File: src/rtl/junction_sensor_ctrl.sv
// junction_sensor_ctrl: main road plus NUM_SIDE sensor-actuated side roads, side roads served round-robin.
// Latency: lights, count and phase are registered; a phase of duration D holds for exactly D cycles.
// Backpressure: none; SENSOR pulses are latched into pending and served in round-robin order.
//
// Ports:
//   clk          system clock (1 cycle = 1 s)
//   rst          synchronous reset, active-high
//   SENSOR       vehicle present, one bit per side road
//   main_road1   main road 1 light {R,Y,G}
//   main_road1T  main road 1 protected-turn light {R,Y,G}
//   main_road2   main road 2 light {R,Y,G}
//   side_road    side road lights, side i at [3i+2:3i]
//   count        cycles remaining in the current phase
//   phase        current state encoding (debug)
//
// Optional feature macro: SIDE_GREEN_EXTEND_EN
//   When defined, a side green is extended by EXT_TIME (up to MAX_EXT times)
//   while the served side's sensor is still active at the last green cycle.
module junction_sensor_ctrl #(
  parameter int NUM_SIDE       = 2,
  parameter int COUNT_W        = 8,
  parameter int MAIN_MIN_GREEN = 60,
  parameter int TURN_TIME      = 10,
  parameter int SIDE_GREEN     = 20,
  parameter int YELLOW_TIME    = 3,
  parameter int ALL_RED_TIME   = 2,
  parameter int EXT_TIME       = 5,
  parameter int MAX_EXT        = 2
) (
  input  logic                  clk,
  input  logic                  rst,
  input  logic [NUM_SIDE-1:0]   SENSOR,
  output logic [2:0]            main_road1,
  output logic [2:0]            main_road1T,
  output logic [2:0]            main_road2,
  output logic [3*NUM_SIDE-1:0] side_road,
  output logic [COUNT_W-1:0]    count,
  output logic [2:0]            phase
);

  // ---------------------------------------------------------------------------
  // Elaboration-time parameter checks
  // ---------------------------------------------------------------------------
  localparam longint LIMIT = longint'(1) << COUNT_W;

  if (NUM_SIDE < 1 || NUM_SIDE > 8) begin : g_err_num_side
    $error("junction_sensor_ctrl: NUM_SIDE must be within 1..8");
  end
  if (longint'(MAIN_MIN_GREEN) >= LIMIT || MAIN_MIN_GREEN < 1) begin : g_err_main
    $error("junction_sensor_ctrl: MAIN_MIN_GREEN out of range");
  end
  if (longint'(TURN_TIME) >= LIMIT || TURN_TIME < 0) begin : g_err_turn
    $error("junction_sensor_ctrl: TURN_TIME out of range");
  end
  if (longint'(SIDE_GREEN) >= LIMIT || SIDE_GREEN < 1) begin : g_err_side
    $error("junction_sensor_ctrl: SIDE_GREEN out of range");
  end
  if (longint'(YELLOW_TIME) >= LIMIT || YELLOW_TIME < 1) begin : g_err_yellow
    $error("junction_sensor_ctrl: YELLOW_TIME out of range");
  end
  if (longint'(ALL_RED_TIME) >= LIMIT || ALL_RED_TIME < 1) begin : g_err_allred
    $error("junction_sensor_ctrl: ALL_RED_TIME out of range");
  end
  if (longint'(EXT_TIME) >= LIMIT || EXT_TIME < 1) begin : g_err_ext
    $error("junction_sensor_ctrl: EXT_TIME out of range");
  end
  if (longint'(MAX_EXT) >= LIMIT || MAX_EXT < 0) begin : g_err_maxext
    $error("junction_sensor_ctrl: MAX_EXT out of range");
  end

  // ---------------------------------------------------------------------------
  // Types and constants
  // ---------------------------------------------------------------------------
  localparam int SEL_W = (NUM_SIDE > 1) ? $clog2(NUM_SIDE) : 1;

  typedef enum logic [2:0] {
    S_MAIN_G  = 3'd0,
    S_MAIN2_Y = 3'd1,
    S_TURN_G  = 3'd2,
    S_TURN_Y  = 3'd3,
    S_SIDE_G  = 3'd4,
    S_SIDE_Y  = 3'd5,
    S_ALL_R   = 3'd6
  } state_t;

  typedef struct packed {
    logic [2:0]            m1;
    logic [2:0]            m1t;
    logic [2:0]            m2;
    logic [3*NUM_SIDE-1:0] side;
  } lights_t;

  localparam logic [2:0] L_RED = 3'b100;
  localparam logic [2:0] L_YEL = 3'b010;
  localparam logic [2:0] L_GRN = 3'b001;

  localparam logic [COUNT_W-1:0] C_ONE  = COUNT_W'(1);
  localparam logic [COUNT_W-1:0] C_MAIN = COUNT_W'(MAIN_MIN_GREEN);
  localparam logic [COUNT_W-1:0] C_TURN = COUNT_W'(TURN_TIME);
  localparam logic [COUNT_W-1:0] C_SIDE = COUNT_W'(SIDE_GREEN);
  localparam logic [COUNT_W-1:0] C_YEL  = COUNT_W'(YELLOW_TIME);
  localparam logic [COUNT_W-1:0] C_ALLR = COUNT_W'(ALL_RED_TIME);

  // With TURN_TIME == 0 the protected turn green is skipped entirely.
  localparam state_t             S_AFTER_M2Y = (TURN_TIME == 0) ? S_TURN_Y : S_TURN_G;
  localparam logic [COUNT_W-1:0] C_AFTER_M2Y = (TURN_TIME == 0) ? C_YEL : C_TURN;

`ifdef SIDE_GREEN_EXTEND_EN
  localparam int                 EXT_W = (MAX_EXT < 1) ? 1 : $clog2(MAX_EXT + 1);
  localparam logic [COUNT_W-1:0] C_EXT = COUNT_W'(EXT_TIME);
`endif

  // ---------------------------------------------------------------------------
  // Helpers
  // ---------------------------------------------------------------------------
  function automatic logic [NUM_SIDE-1:0] f_oh(input logic [SEL_W-1:0] sel);
    return NUM_SIDE'(1) << sel;
  endfunction

  // First requesting side strictly after ptr, searching cyclically upward.
  function automatic logic [SEL_W-1:0] f_rr(input logic [NUM_SIDE-1:0] req,
                                            input logic [SEL_W-1:0]    ptr);
    logic [SEL_W-1:0] res;
    logic [SEL_W-1:0] idx;
    logic             found;
    res   = ptr;
    found = 1'b0;
    for (int k = 1; k <= NUM_SIDE; k++) begin
      idx = SEL_W'((int'(ptr) + k) % NUM_SIDE);
      if (!found && req[idx]) begin
        res   = idx;
        found = 1'b1;
      end
    end
    return res;
  endfunction

  function automatic lights_t f_lights(input state_t s, input logic [SEL_W-1:0] sel);
    lights_t l;
    l.m1   = L_RED;
    l.m1t  = L_RED;
    l.m2   = L_RED;
    l.side = {NUM_SIDE{L_RED}};
    case (s)
      S_MAIN_G:  begin l.m1 = L_GRN; l.m2 = L_GRN; end
      S_MAIN2_Y: begin l.m1 = L_GRN; l.m2 = L_YEL; end
      S_TURN_G:  begin l.m1 = L_GRN; l.m1t = L_GRN; end
      S_TURN_Y:  begin l.m1 = L_YEL; l.m1t = L_YEL; end
      S_SIDE_G:  l.side[3*int'(sel) +: 3] = L_GRN;
      S_SIDE_Y:  l.side[3*int'(sel) +: 3] = L_YEL;
      default:   ;
    endcase
    return l;
  endfunction

  // ---------------------------------------------------------------------------
  // State
  // ---------------------------------------------------------------------------
  state_t              r_state;
  logic [COUNT_W-1:0]  r_count;
  logic [NUM_SIDE-1:0] r_pending;
  logic [SEL_W-1:0]    r_rr;
  logic [SEL_W-1:0]    r_sel;
  lights_t             r_lt;
`ifdef SIDE_GREEN_EXTEND_EN
  logic [EXT_W-1:0]    r_ext_cnt;
  logic                w_ext_ok;
`endif

  logic                w_entering_side;
  logic [SEL_W-1:0]    w_sel_nxt;
  logic [NUM_SIDE-1:0] w_set;
  logic [NUM_SIDE-1:0] w_clr;
  logic [NUM_SIDE-1:0] w_pending_nxt;

  assign w_entering_side = (r_state == S_TURN_Y) && (r_count <= C_ONE);
  assign w_sel_nxt       = f_rr(r_pending, r_rr);

  // The side currently in green cannot re-request itself; a request arriving
  // on the entry edge is swallowed by the clear.
  assign w_set         = SENSOR & ~((r_state == S_SIDE_G) ? f_oh(r_sel) : '0);
  assign w_clr         = w_entering_side ? f_oh(w_sel_nxt) : '0;
  assign w_pending_nxt = (r_pending | w_set) & ~w_clr;

`ifdef SIDE_GREEN_EXTEND_EN
  assign w_ext_ok = (|(SENSOR & f_oh(r_sel))) && (r_ext_cnt < EXT_W'(MAX_EXT));
`endif

  // ---------------------------------------------------------------------------
  // Phase sequencer with registered light outputs
  // ---------------------------------------------------------------------------
  always_ff @(posedge clk) begin
    if (rst) begin
      r_state   <= S_MAIN_G;
      r_count   <= C_MAIN;
      r_pending <= '0;
      r_rr      <= SEL_W'(NUM_SIDE - 1);
      r_sel     <= '0;
      r_lt      <= f_lights(S_MAIN_G, '0);
`ifdef SIDE_GREEN_EXTEND_EN
      r_ext_cnt <= '0;
`endif
    end else begin
      r_pending <= w_pending_nxt;
      case (r_state)
        S_MAIN_G: begin
          // Main green never ends before its minimum, then waits for a request.
          if ((r_count <= C_ONE) && (|r_pending)) begin
            r_state <= S_MAIN2_Y;
            r_count <= C_YEL;
            r_lt    <= f_lights(S_MAIN2_Y, r_sel);
          end else if (r_count != '0) begin
            r_count <= r_count - 1'b1;
          end
        end
        S_MAIN2_Y: begin
          if (r_count <= C_ONE) begin
            r_state <= S_AFTER_M2Y;
            r_count <= C_AFTER_M2Y;
            r_lt    <= f_lights(S_AFTER_M2Y, r_sel);
          end else begin
            r_count <= r_count - 1'b1;
          end
        end
        S_TURN_G: begin
          if (r_count <= C_ONE) begin
            r_state <= S_TURN_Y;
            r_count <= C_YEL;
            r_lt    <= f_lights(S_TURN_Y, r_sel);
          end else begin
            r_count <= r_count - 1'b1;
          end
        end
        S_TURN_Y: begin
          if (r_count <= C_ONE) begin
            r_state <= S_SIDE_G;
            r_count <= C_SIDE;
            r_sel   <= w_sel_nxt;
            r_rr    <= w_sel_nxt;
            r_lt    <= f_lights(S_SIDE_G, w_sel_nxt);
`ifdef SIDE_GREEN_EXTEND_EN
            r_ext_cnt <= '0;
`endif
          end else begin
            r_count <= r_count - 1'b1;
          end
        end
        S_SIDE_G: begin
          if (r_count > C_ONE) begin
            r_count <= r_count - 1'b1;
`ifdef SIDE_GREEN_EXTEND_EN
          end else if (w_ext_ok) begin
            // Vehicle still present: stay green for another EXT_TIME.
            r_count   <= C_EXT;
            r_ext_cnt <= r_ext_cnt + 1'b1;
`endif
          end else begin
            r_state <= S_SIDE_Y;
            r_count <= C_YEL;
            r_lt    <= f_lights(S_SIDE_Y, r_sel);
          end
        end
        S_SIDE_Y: begin
          if (r_count <= C_ONE) begin
            r_state <= S_ALL_R;
            r_count <= C_ALLR;
            r_lt    <= f_lights(S_ALL_R, r_sel);
          end else begin
            r_count <= r_count - 1'b1;
          end
        end
        S_ALL_R: begin
          if (r_count <= C_ONE) begin
            r_state <= S_MAIN_G;
            r_count <= C_MAIN;
            r_lt    <= f_lights(S_MAIN_G, r_sel);
          end else begin
            r_count <= r_count - 1'b1;
          end
        end
        default: begin
          r_state <= S_MAIN_G;
          r_count <= C_MAIN;
          r_lt    <= f_lights(S_MAIN_G, r_sel);
        end
      endcase
    end
  end

  assign main_road1  = r_lt.m1;
  assign main_road1T = r_lt.m1t;
  assign main_road2  = r_lt.m2;
  assign side_road   = r_lt.side;
  assign count       = r_count;
  assign phase       = r_state;

endmodule

File: config.mk
export PLATFORM = ihp-sg13g2
export DESIGN_NAME = junction_sensor_ctrl
export DESIGN_NICKNAME = d
export VERILOG_FILES = /design/src/rtl/junction_sensor_ctrl.sv
export SDC_FILE = /design/constraint.sdc
export NUM_CORES = 1
export LEC_CHECK = 0
export ABC_AREA = 0
export BUFFER_PORTS_ARGS = -buffer_cell sg13g2_buf_2
export CORE_UTILIZATION = 45
export CTS_CLUSTER_DIAMETER = 120
export DETAILED_ROUTE_END_ITERATION = 10
export PLACE_DENSITY = 0.73
export SYNTH_ARGS = -nofsm -noshare
export SYNTH_HDL_FRONTEND = slang
export SYNTH_SLANG_ARGS = --single-unit
File: constraint.sdc
create_clock -name clk -period 2 [get_ports clk]
set_input_delay 0.2 -clock clk [delete_from_list [all_inputs] [get_ports clk]]
set_output_delay 0.2 -clock clk [all_outputs]
set_load 0.02 [all_outputs]
Yosys cells after proc, flatten, opt, wreduce, memory -nomap -nowiden
Cells that the tools add are included.
{"block": "totals", "regBits": 30, "in_bits": 4, "output_inout_bits": 26, "word_cells": 94}
{"block": "classes", "addsub": 5, "n_mul": 2, "order_cmp": 4, "eq_ne": 14, "shifts": 6, "n_mux": 34, "bitwise": 11, "n_reduce_logical": 9}
{"operator": "2-to-1 mux 15 bit", "count": 7}
{"operator": "one-hot mux 15 bit (7 select lines)", "count": 1}
{"operator": "negation 3 -> 33 bit", "count": 2}
{"operator": "variable shift 3 x 33 -> 6 bit (first input constant)", "count": 2}
{"operator": "variable part select 3 x 33 -> 6 bit (first input constant)", "count": 2}
{"operator": "2-to-1 mux 8 bit", "count": 8}
{"operator": "one-hot mux 8 bit (7 select lines)", "count": 1}
{"operator": "2-to-1 mux 3 bit", "count": 7}
{"operator": "one-hot mux 3 bit (7 select lines)", "count": 1}
{"operator": "inequality test 2 bit (second input constant)", "count": 6}
{"operator": "equality test 3 bit (second input constant)", "count": 3}
{"operator": "bitwise AND 4 bit", "count": 2}
{"operator": "> comparator 8 x 1 -> 1 bit (second input constant)", "count": 1}
{"operator": "<= comparator 8 x 1 -> 1 bit (second input constant)", "count": 1}
{"operator": "NOT 2 bit", "count": 4}
{"operator": "nonzero test 8 bit", "count": 1}
{"operator": "subtractor 8 x 1 -> 8 bit (second input constant)", "count": 1}
{"operator": "2-to-1 mux 1 bit", "count": 7}
{"operator": "AND reduction 7 bit", "count": 1}
{"operator": "equality test 3 x 2 -> 1 bit (second input constant)", "count": 2}
{"operator": "multiplier 2 x 1 -> 3 bit (first input constant)", "count": 2}
{"operator": "OR 2 bit", "count": 3}
{"operator": "bitwise AND 2 bit", "count": 2}
{"operator": "< comparator 1 x 2 -> 1 bit (second input constant)", "count": 2}
{"operator": "11 further kinds", "count": 16}

Logic depth before layout (Yosys ltp)
Gate-level depths: netlist of the first run.
{"block": "depth", "depth_word": 14, "depth_mapped": 7, "depth_no_buf": 5}

Worst setup path after synthesis of the first run
OpenSTA, ideal clock, no wires.
{"block": "synth_timing", "path_kind": "reg-to-reg", "from": "reg r_count[5], in the netlist count[5]", "to": "reg r_lt, in the netlist main_road1T[0]", "setup_time_ps": 117, "t_arrival_ps": 1065, "required_ps": 1883, "slack_ps": 818, "path_stages_with_launch": 7, "n_path_buf": 1, "period_less_slack_ps": 1182, "path_cell_list": "dfrbpq_1 > nor4_2 > nand3_1 > o21ai_1 > buf_8 > mux2_1 > and2_1"}
{"block": "synth_via", "elab_chain_len": 4, "elab_cells_between_ends": 11, "cone_classes": "2 x order compare; 7 x eq/ne; 2 x reduce/logical"}
{"element": "from (decl)", "line_no": "160", "source": "logic [COUNT_W-1:0] r_count;"}
{"element": "from (signal assigned)", "line_no": "213", "source": "r_count <= r_count - 1'b1;"}
{"element": "from (signal assigned)", "line_no": "222", "source": "r_count <= r_count - 1'b1;"}
{"element": "from (signal assigned)", "line_no": "231", "source": "r_count <= r_count - 1'b1;"}
{"element": "<= comparator 8 x 1 -> 1 bit"}
{"element": "logical AND 1 bit", "line_no": "208", "source": "if ((r_count <= C_ONE) && (|r_pending)) begin"}
{"element": "inequality test 2 bit (no line)"}
{"element": "AND reduction 7 bit (no line) *"}
{"element": "to (signal assigned)", "line_no": "211", "source": "r_lt <= f_lights(S_MAIN2_Y, r_sel);"}
{"element": "to (signal assigned)", "line_no": "220", "source": "r_lt <= f_lights(S_AFTER_M2Y, r_sel);"}
{"element": "to (signal assigned)", "line_no": "229", "source": "r_lt <= f_lights(S_TURN_Y, r_sel);"}
{"element": "to (decl)", "line_no": "164", "source": "lights_t r_lt;"}
Mark *: on every way between the ends. The rest lies on a longest branch, timed or not.
A chain may end at the register's enable or synchronous reset.

Worst setup path in the final report of the first run
{"block": "layout_timing", "from": "reg r_state[1], in the netlist phase[1]", "to": "reg r_pending[1]"}
{"block": "layout_via", "elab_chain_len": 6, "elab_cells_between_ends": 10, "cone_classes": "2 x eq/ne; 2 x mux; 5 x bitwise; 1 x reduce/logical"}
{"element": "from (decl)", "line_no": "159", "source": "state_t r_state;"}
{"element": "from (signal assigned)", "line_no": "194", "source": "r_state <= S_MAIN_G;"}
{"element": "from (signal assigned)", "line_no": "209", "source": "r_state <= S_MAIN2_Y;"}
{"element": "from (signal assigned)", "line_no": "218", "source": "r_state <= S_AFTER_M2Y;"}
{"element": "equality test 3 bit", "line_no": "181", "source": "assign w_set = SENSOR & ~((r_state == S_SIDE_G) ? f_oh(r_sel) : '0);"}
{"element": "2-to-1 mux 2 bit", "line_no": "181"}
{"element": "NOT 2 bit", "line_no": "181"}
{"element": "bitwise AND 2 bit", "line_no": "181"}
{"element": "OR 2 bit", "line_no": "183", "source": "assign w_pending_nxt = (r_pending | w_set) & ~w_clr;"}
{"element": "bitwise AND 2 bit *", "line_no": "183"}
{"element": "to (signal assigned)", "line_no": "204", "source": "r_pending <= w_pending_nxt;"}
{"element": "to (decl)", "line_no": "161", "source": "logic [NUM_SIDE-1:0] r_pending;"}
Marked as above.

==> impl_metrics.tcl, run 1 <==
set metrics [dict create \
    vdd_drop_max_mv 2.75 \
    synth_largest_area_cell "dfrbpq_1" \
    drc 0 \
    cts.clk_slew.worst_paths_ns 0.05 \
    rows 21 \
    nets 252 \
    viasPerCell 5.93 \
    p_leak_nw 193 \
    track_usage_pct 5.56 \
    ys_warn_count 1 \
    powerDensity_mw_per_mm2 319 \
    min_period_over_period_pct 73.5 \
    dieWidth_um 116 \
    syn_area_mm2 0.00294 \
    gp_congestion 0.461 \
    grt_max_degree 9 \
    ys_ff_latch 28 \
    root_buffer "buf_4" \
    dp_cells 241 \
    cpPeakStageDelay_ns 0.28 \
    tightest_slew_ns 0.309 \
    synth_cells 184 \
    layout-area-overhead-vs-synth_pct 15.8 \
    multi_input_area_mm2 0.00135 \
    vias 1458 \
    cp_common_cell "buf_1" \
    wl_um 5410 \
    antenna_cells 0 \
    rsz0062_at_grt "false" \
    cts_buffers 5 \
    slowest_stage "nor3_1" \
    tns_ns 0 \
    drive_gt1_share_pct 17.5 \
    place_hpwl_um 4230 \
    timing.final.ws_setup_ns 0.531 \
    tap_cells 0 \
    worst-setup-path-type "flop to flop" \
    die_area_mm2 0.0134 \
    crit_arrival_ns 1.56 \
    worstPathCellList "buf_1 -> buf_1 -> nand3b_1 -> nor3_1 -> o21ai_1 -> and3_1" \
    wl_per_cell_um 22.0 \
    final_util_pct 53.5 \
    synth_top_area_share_pct 46.7 \
    cp.required_ns 2.09 \
    ctsHtreeMaxLevel 2 \
    outcome "finished, final reports clean" \
    dr.pass1.iters 4 \
    setup_violations 0 \
    timing.hold.ws_ns 0.178 \
    drt_first_iter_violations 146 \
    fin_crit_ns 1.47 \
    ctsResizeCount 0 \
    dp_worst_setup_slack_ns 0.578 \
    cts.sinks 28 \
    grt_pass1_wl_um 8640 \
    hold_class "input pin to flop" \
    start_kind "flop" \
    cts_hold_buf 0 \
    netlist-cell-type-count 34 \
    drv_slew 0 \
    antenna_found_initial 0 \
    initial_core_util_pct 46.2 \
    slew_headroom_pct 87.7 \
    register_area_mm2 0.00137 \
    cts_tree "built" \
    fmax_mhz 681 \
    yosysSeqAreaShare_pct 46.7 \
    grt_pass1_vias 1441 \
    io_buffers 29 \
    path_max_fanout 8 \
    ff2ff_path_depth 6 \
    postCtsSetupBuffers 0 \
    synthFlopType "dfrbpq_1" \
    whs_path_depth 2 \
    drv_fanout 0 \
    core_area_mm2 0.00636 \
    die_y_um 116 \
    instances_no_fill 246 \
    fill_cells 391 \
    io_pins 30 \
    max_cap_viol_count 0 \
    synth_area_leaders "dfrbpq_1, nand2_1, a21oi_1" \
    cts_buffer_depth 2 \
    hold_violations 0 \
    syn_area_per_cell_um2 16.0 \
    postRouteAntennaNets 0 \
    grt-ovfl-total 0 \
    clock_latency_ns 0.20 \
    end_kind "flop" \
    finClkSkew_ns 0.00728 \
]
==> worst max-delay path: cells and delay by family (launching register included) <==
| family | cells | cell delay (ns) |
|---|---|---|
| buf+inv | 2 | 0.34 |
| simple gates | 3 | 0.59 |
| compound gates | 1 | 0.18 |
| flops | 1 | 0.25 |
==> flip-flops by register name, indices dropped and copies added, names as in the netlist, 2 cells and up <==
register,flops
main_road1T,2
main_road2,3
count,8
r_pending,2
phase,3
main_road1,2
side_road,6
==> cell type report <==
type                            count  share of cell area, %
Clock buffer                        5                   2.13
Tie cell                           28                   5.97
Sequential cell                    28                   40.3
Inverter                            8                   1.39
Multi-Input combinational cell    135                   39.7
Timing Repair Buffer               42                   10.5
==> cell usage after synthesis, types with 6 or more instances <==
library cell	number
dfrbpq_1	28
nand2_1	22
a21oi_1	17
nor3_1	15
nor2_1	11
nand3_1	8
o21ai_1	8
xnor2_1	7
buf_1	6
inv_1	6
nor4_1	6
==> power breakdown <==
| group | internal, W | total (W) | switching (W) |
|---|---|---|---|
| registers | 0.000757 | 0.000779 | 0.0000220 |
| clock network | 0.0000926 | 0.000206 | 0.000114 |
| logic | 0.0000436 | 0.0000992 | 0.0000555 |
| total | 0.000894 | 0.00109 | 0.000191 |
==> logic make-up (layout without fill, tap and decap cells) <==
group | Yosys count | count (layout) | share of synthesized area [%]
simple gates | 91 | 91 | 29.4
flops | 28 | 28 | 46.7
xor+xnor | 7 | 7 | 3.46
mux | 1 | 1 | 0.617
compound gates | 36 | 36 | 12.5
other cells | 1 | 28 | 0.247
buf+inv | 20 | 55 | 7.10
==> stage by stage <==
| stage | instance area (um2) | power [W] |
|---|---|---|
| 6_report | 3400 | 0.00109 |
| 4_1_cts | 3400 | 0.00109 |
| 2_1_floorplan | 3140 | 0.000854 |
| 3_5_place_dp | 3330 | 0.000887 |
| 3_3_place_gp | 3330 | 0.000887 |
| 5_1_grt | 3400 | 0.00112 |
==> worst paths after layout <==
path | from | to | slack, ns
worst max-delay path | phase[1] | r_pending[1] | 0.53
worst min-delay path | rst | phase[0] | 0.18
worst max register to register | phase[1] | r_pending[1] | 0.53
worst min register to register | main_road2[2] | main_road2[2] | 0.30
==> layer usage <==
metal	wire [um]	vias up	global-route usage, %	share of wire [%]
Metal1	-	773	-	-
Metal5	0	-	0	0
Metal3	2290	52	8.20	42
Metal2	2890	633	14.9	53
Metal4	227	0	0	4.2
==> cell usage in the layout (no fill, tap or decap), types with 5 or more instances in the layout <==
master,netlist,final
nand3_1,8,8
nand2b_1,5,5
inv_1,6,6
buf_4,1,5
a21oi_1,17,17
dfrbpq_1,28,28
o21ai_1,8,8
buf_2,1,29
tiehi,1,28
buf_1,6,13
nand2_1,22,22
a221oi_1,5,5
xnor2_1,7,7
nor2_1,11,11
nor4_1,6,6
or3_1,5,5
nor3_1,15,15
Power figures use the tool's default switching activity.
==> run 2: changes to the inputs <==
--- a/config.mk
+++ b/config.mk
@@ -5,12 +5,12 @@
 export SDC_FILE = /design/constraint.sdc
 export NUM_CORES = 1
 export LEC_CHECK = 0
-export ABC_AREA = 0
+export ABC_AREA = 1
 export BUFFER_PORTS_ARGS = -buffer_cell sg13g2_buf_2
 export CORE_UTILIZATION = 45
 export CTS_CLUSTER_DIAMETER = 120
 export DETAILED_ROUTE_END_ITERATION = 10
-export PLACE_DENSITY = 0.73
+export PLACE_DENSITY = 0.76
 export SYNTH_ARGS = -nofsm -noshare
 export SYNTH_HDL_FRONTEND = slang
 export SYNTH_SLANG_ARGS = --single-unit
==> constraint.sdc (replaced) <==
create_clock -name clk -period 1.3 [get_ports clk]
set_input_delay 0.13 -clock clk [delete_from_list [all_inputs] [get_ports clk]]
set_output_delay 0.13 -clock clk [all_outputs]
set_load 0.02 [all_outputs]
==> run 2 against run 1 <==
Against the previous run: largest cell class unchanged; cell area rose by 0.27%; sequential power rose by 55%; register-to-register slack got worse by 0.45 ns; first-iteration DRC count fell by 21%; utilization rose by 3.9 points; global-route usage rose by 0.34 points; via count fell by 3.0%; highest routed layer unchanged; clock skew fell by 0.0031 ns.
==> impl_metrics.tcl, run 2 <==
set metrics [dict create \
    outcome "finished, final reports clean" \
    cts_buffers 5 \
    clock_latency_ns 0.20 \
    synth_cells 201 \
    cp.required_ns 1.37 \
    grt_pass1_wl_um 8520 \
    dr.pass1.iters 4 \
    slew_headroom_pct 92.8 \
    rsz0062_at_grt "false" \
    drive_gt1_share_pct 24.2 \
    crit_arrival_ns 1.29 \
    drt_first_iter_violations 116 \
    vdd_drop_max_mv 8.08 \
    grt-ovfl-total 0 \
    netlist-cell-type-count 24 \
    rows 20 \
    fmax_mhz 819 \
    synthFlopType "dfrbpq_1" \
    layout-area-overhead-vs-synth_pct 21.2 \
    start_kind "flop" \
    synth_most_common_cell "nand2_1" \
    cts_tree "built" \
    finClkSkew_ns 0.00415 \
    drc 0 \
    cpPeakStageDelay_ns 0.21 \
    ys_ff_latch 28 \
    ctsHtreeMaxLevel 2 \
    yosysSeqAreaShare_pct 48.7 \
    place_hpwl_um 4220 \
    io_pins 30 \
    grt_pass1_vias 1446 \
    hold_violations 0 \
    tap_cells 0 \
    wl_um 5170 \
    mostFrequentLayoutCells "nand2_1, buf_2, inv_1, tiehi, dfrbpq_1" \
    worstPathCellList "nor2_2 -> nand2_2 -> nor2_2 -> nand2_1 -> nand2_2 -> nand2_2 -> nor3_2 -> buf_1 -> a22oi_1" \
    tightest_slew_ns 0.182 \
    critPathBufInv 1 \
    ys_warn_count 1 \
    fin_crit_ns 1.22 \
    crit_family "simple AND/OR/NAND/NOR gates" \
    final_common_cell "nand2_1" \
    synth_commonest_cells "nand2_1, dfrbpq_1, inv_1" \
    end_kind "flop" \
    fill_cells 358 \
    max_cap_viol_count 0 \
    initial_core_util_pct 47.3 \
    cts.clk_slew.worst_paths_ns 0.05 \
    io_buffers 29 \
    fin_area_mm2 0.00341 \
    dieWidth_um 114 \
    grt_max_degree 9 \
    vias 1414 \
    synth_largest_area_cell "dfrbpq_1" \
    cts_buffer_depth 2 \
    synth_top_area_share_pct 48.7 \
    track_usage_pct 5.90 \
    antenna_found_initial 0 \
    tns_ns 0 \
    register_area_mm2 0.00138 \
    cts_hold_buf 0 \
    wl_per_cell_um 19.2 \
    antenna_cells 0 \
    drv_fanout 0 \
    power.total_w 0.00179 \
    p_leak_nw 168 \
    cts.sinks 28 \
    drv_slew 0 \
    multi_input_area_mm2 0.00120 \
    largest_reg_flops 8 \
    cp_common_cell "nand2_2" \
    syn_area_per_cell_um2 14.0 \
    powerDensity_mw_per_mm2 524 \
    syn_area_mm2 0.00282 \
    gp_congestion 0.473 \
    timing.hold.ws_ns 0.0847 \
    final_util_pct 57.3 \
    dpl_cell_area_mm2 0.00328 \
    core_area_mm2 0.00595 \
    die_area_mm2 0.0130 \
    root_buffer "buf_4" \
    slowest_stage "dfrbpq_2" \
    viasPerCell 5.26 \
    hold_class "input pin to flop" \
    nets 275 \
    worst-setup-path-type "flop to flop" \
    synth_area_leaders "dfrbpq_1, nand2_1, a21oi_1" \
    min_period_over_period_pct 93.9 \
    path_max_fanout 6 \
    setup_violations 0 \
    postRouteAntennaNets 0 \
    die_y_um 114 \
]
==> run 2: power breakdown <==
group	total [W]	internal [W]	switching (W)
Clock	0.000318	0.000142	0.000175
Combinational	0.000262	0.0000986	0.000163
Sequential	0.00121	0.00118	0.0000265
Total	0.00179	0.00142	0.000365
==> run 2: metal layers <==
| metal | GRT usage, % | vias to the layer above | wire, um |
|---|---|---|---|
| Metal1 | - | 765 | - |
| Metal2 | 15.5 | 609 | 2770 |
| Metal3 | 8.84 | 40 | 2190 |
| Metal4 | 0 | 0 | 207 |
| Metal5 | 0 | - | 0 |
==> run 2: cell type report <==
| type | count | area share (%) |
|---|---|---|
| tie | 28 | 5.95 |
| sequential | 28 | 40.5 |
| inverter | 34 | 5.95 |
| multi-input combinational | 133 | 35.2 |
| clock buffer | 5 | 2.13 |
| timing repair buffer | 41 | 10.3 |
==> run 2: cells by family (layout without fill, tap and decap cells) <==
logic type,count (synthesis),after routing,synth area share (%)
AO/OA/AOI/OAI,41,41,13.7
flip-flops,28,28,48.7
AND/OR/NAND/NOR,88,88,26.7
buffers and inverters,39,80,8.63
XOR/XNOR,4,4,2.06
other,1,28,0.258
==> run 2: path summary, 6_finish.rpt <==
path	start	endpoint	slack, ns	cells past startpoint
worst max register to register	count[6]	main_road1[0]	0.08	9
worst min register to register	side_road[4]	side_road[4]	0.30	2
worst min-delay path	rst	phase[2]	0.08	2
worst max-delay path	count[6]	main_road1[0]	0.08	9
==> run 2: through the flow <==
step / instances / worst slack (ns)
global placement: 259 / 0.110
global route: 269 / 0.00652
floorplan: 228 / 0.240
CTS: 264 / 0.0477
detailed placement: 259 / 0.0676
finish: 269 / 0.0797
==> run 2: worst register-to-register path, stage by stage, from the launching register on <==
cell,delay (ns)
dfrbpq_2,0.21
nor2_2,0.08
nand2_2,0.05
nor2_2,0.11
nand2_1,0.10
nand2_2,0.09
nand2_2,0.11
nor3_2,0.19
buf_1,0.11
a22oi_1,0.05
==> run 2: what timing repair did <==
action,in CTS,in global routing
setup endpoints to repair,0,8
setup buffers,0,5
resized for setup,0,9
==> run 3: changes to the inputs <==
--- a/config.mk
+++ b/config.mk
@@ -5,7 +5,7 @@
 export SDC_FILE = /design/constraint.sdc
 export NUM_CORES = 1
 export LEC_CHECK = 0
-export ABC_AREA = 1
+export ABC_AREA = 0
 export BUFFER_PORTS_ARGS = -buffer_cell sg13g2_buf_2
 export CORE_UTILIZATION = 45
 export CTS_CLUSTER_DIAMETER = 120
==> run 3 against run 2 <==
Against the previous run: cell count is 3.0% lower; cell area is 4.0% higher; die area is 3.0% higher; flip-flop and latch count stayed put; total power is 6.1% lower; sequential share of layout area is 1.8 points lower; via count is 7.8% higher; critical path depth is 4 lower; clock power is 2% higher; critical endpoint is now count[4]; largest power group unchanged.
==> impl_metrics.tcl, run 3 (synthesis gave the netlist of run 1 again) <==
set metrics [dict create \
    outcome "finished, final reports clean" \
    wl_per_cell_um 21.5 \
    wl_um 5610 \
    worst-setup-path-type "flop to flop" \
    critPathBufInv 0 \
    p_leak_nw 187 \
    slew_headroom_pct 88.7 \
    antenna_cells 0 \
    layout-area-overhead-vs-synth_pct 20.8 \
    finClkSkew_ns 0.00323 \
    nets 267 \
    cp.required_ns 1.39 \
    crit_arrival_ns 1.31 \
    grt_pass1_wl_um 9060 \
    io_buffers 29 \
    vias 1524 \
    start_kind "flop" \
    register_area_mm2 0.00137 \
    cts_tree "built" \
    hold_class "input pin to flop" \
    postRouteAntennaNets 0 \
    drt_first_iter_violations 142 \
    fill_cells 381 \
    dieWidth_um 116 \
    core_area_mm2 0.00636 \
    worstHoldStart "SENSOR[0]" \
    dp_worst_setup_slack_ns 0.0553 \
    fin_crit_ns 1.22 \
    grt_max_degree 9 \
    drv_fanout 0 \
    end_kind "flop" \
    cts_buffer_depth 2 \
    powerDensity_mw_per_mm2 473 \
    grt_pass1_vias 1493 \
    setup_violations 0 \
    vdd_drop_max_mv 7.73 \
    largest_reg_flops 8 \
    drc 0 \
    path_max_fanout 6 \
    multi_input_area_mm2 0.00136 \
    final_common_cell "buf_2" \
    crit_family "simple AND/OR/NAND/NOR gates" \
    dp_cells 252 \
    die_y_um 116 \
    track_usage_pct 5.90 \
    rows 21 \
    max_cap_viol_count 0 \
    tightest_slew_ns 0.283 \
    initial_core_util_pct 46.2 \
    startpoint "count[5]" \
    tns_ns 0 \
    min_period_over_period_pct 93.9 \
    cpPeakStageDelay_ns 0.26 \
    dr.pass1.iters 4 \
    grt-ovfl-total 0 \
    power.total_w 0.00168 \
    hold_violations 0 \
    slowest_stage "nor4_2" \
    place_hpwl_um 4490 \
    root_buffer "buf_4" \
    drive_gt1_share_pct 19.5 \
    gp_congestion 0.492 \
    die_area_mm2 0.0134 \
    final_util_pct 55.8 \
    fmax_mhz 820 \
    rsz0062_at_grt "false" \
    tap_cells 0 \
    clock_latency_ns 0.20 \
    cts.sinks 28 \
    reg2reg_from "count[5]" \
    io_pins 30 \
    worstPathCellList "nor4_2 -> nand2_2 -> a221oi_1 -> nor3_1 -> or3_1" \
    viasPerCell 5.84 \
    antenna_found_initial 0 \
    mostFrequentLayoutCells "buf_2, dfrbpq_1, tiehi" \
    cts_buffers 5 \
    drv_slew 0 \
    cts.clk_slew.worst_paths_ns 0.05 \
    timing.final.ws_setup_ns 0.0798 \
    ctsHtreeMaxLevel 2 \
    instances_no_fill 261 \
]
[run 3: path summary, 6_finish.rpt]
path                                endpoint  slack, ns  cells after the start
worst max-delay path                count[4]       0.08                      5
worst min-delay path            r_pending[0]       0.13                      3
worst max register to register      count[4]       0.08                      5
worst min register to register  side_road[3]       0.30                      2
[run 3: what timing repair did]
item                       in CTS  in global routing
setup endpoints to repair       0                 13
gates resized for setup         0                  4
setup buffers                   0                  4
hold buffers                    0                  0
[run 3: metal layers]
metal	vias to the layer above	routed length, um	GRT usage, %
Metal1	804	-	-
Metal2	668	2920	15.1
Metal3	52	2390	9.11
Metal4	0	299	0.211
Metal5	-	0	0
[run 3: layout make-up]
type,instances,area share [%]
flip-flops and latches,28,38.6
tie cells,28,5.72
clock buffers,5,2.04
repair buffers,57,13.9
multi-input cells,135,38.4
inverters,8,1.33
[run 3: through the flow]
| stage | hold slack, ns | cell area (um2) |
|---|---|---|
| 3_5_place_dp | 0.294 | 3420 |
| 5_1_grt | 0.113 | 3550 |
| 2_1_floorplan | 0.249 | 3140 |
| 3_3_place_gp | 0.286 | 3420 |
| 6_report | 0.129 | 3550 |
| 4_1_cts | 0.124 | 3490 |
[run 3: worst register-to-register path, stage by stage (launching register included)]
cell	delay (ns)
dfrbpq_1	0.22
nor4_2	0.26
nand2_2	0.16
a221oi_1	0.25
nor3_1	0.09
or3_1	0.13
[run 3: report_power, final]
part,switching [W],internal (W)
Combinational,0.0000928,0.0000694
Clock,0.000182,0.000143
Sequential,0.0000272,0.00116
Total,0.000302,0.00138
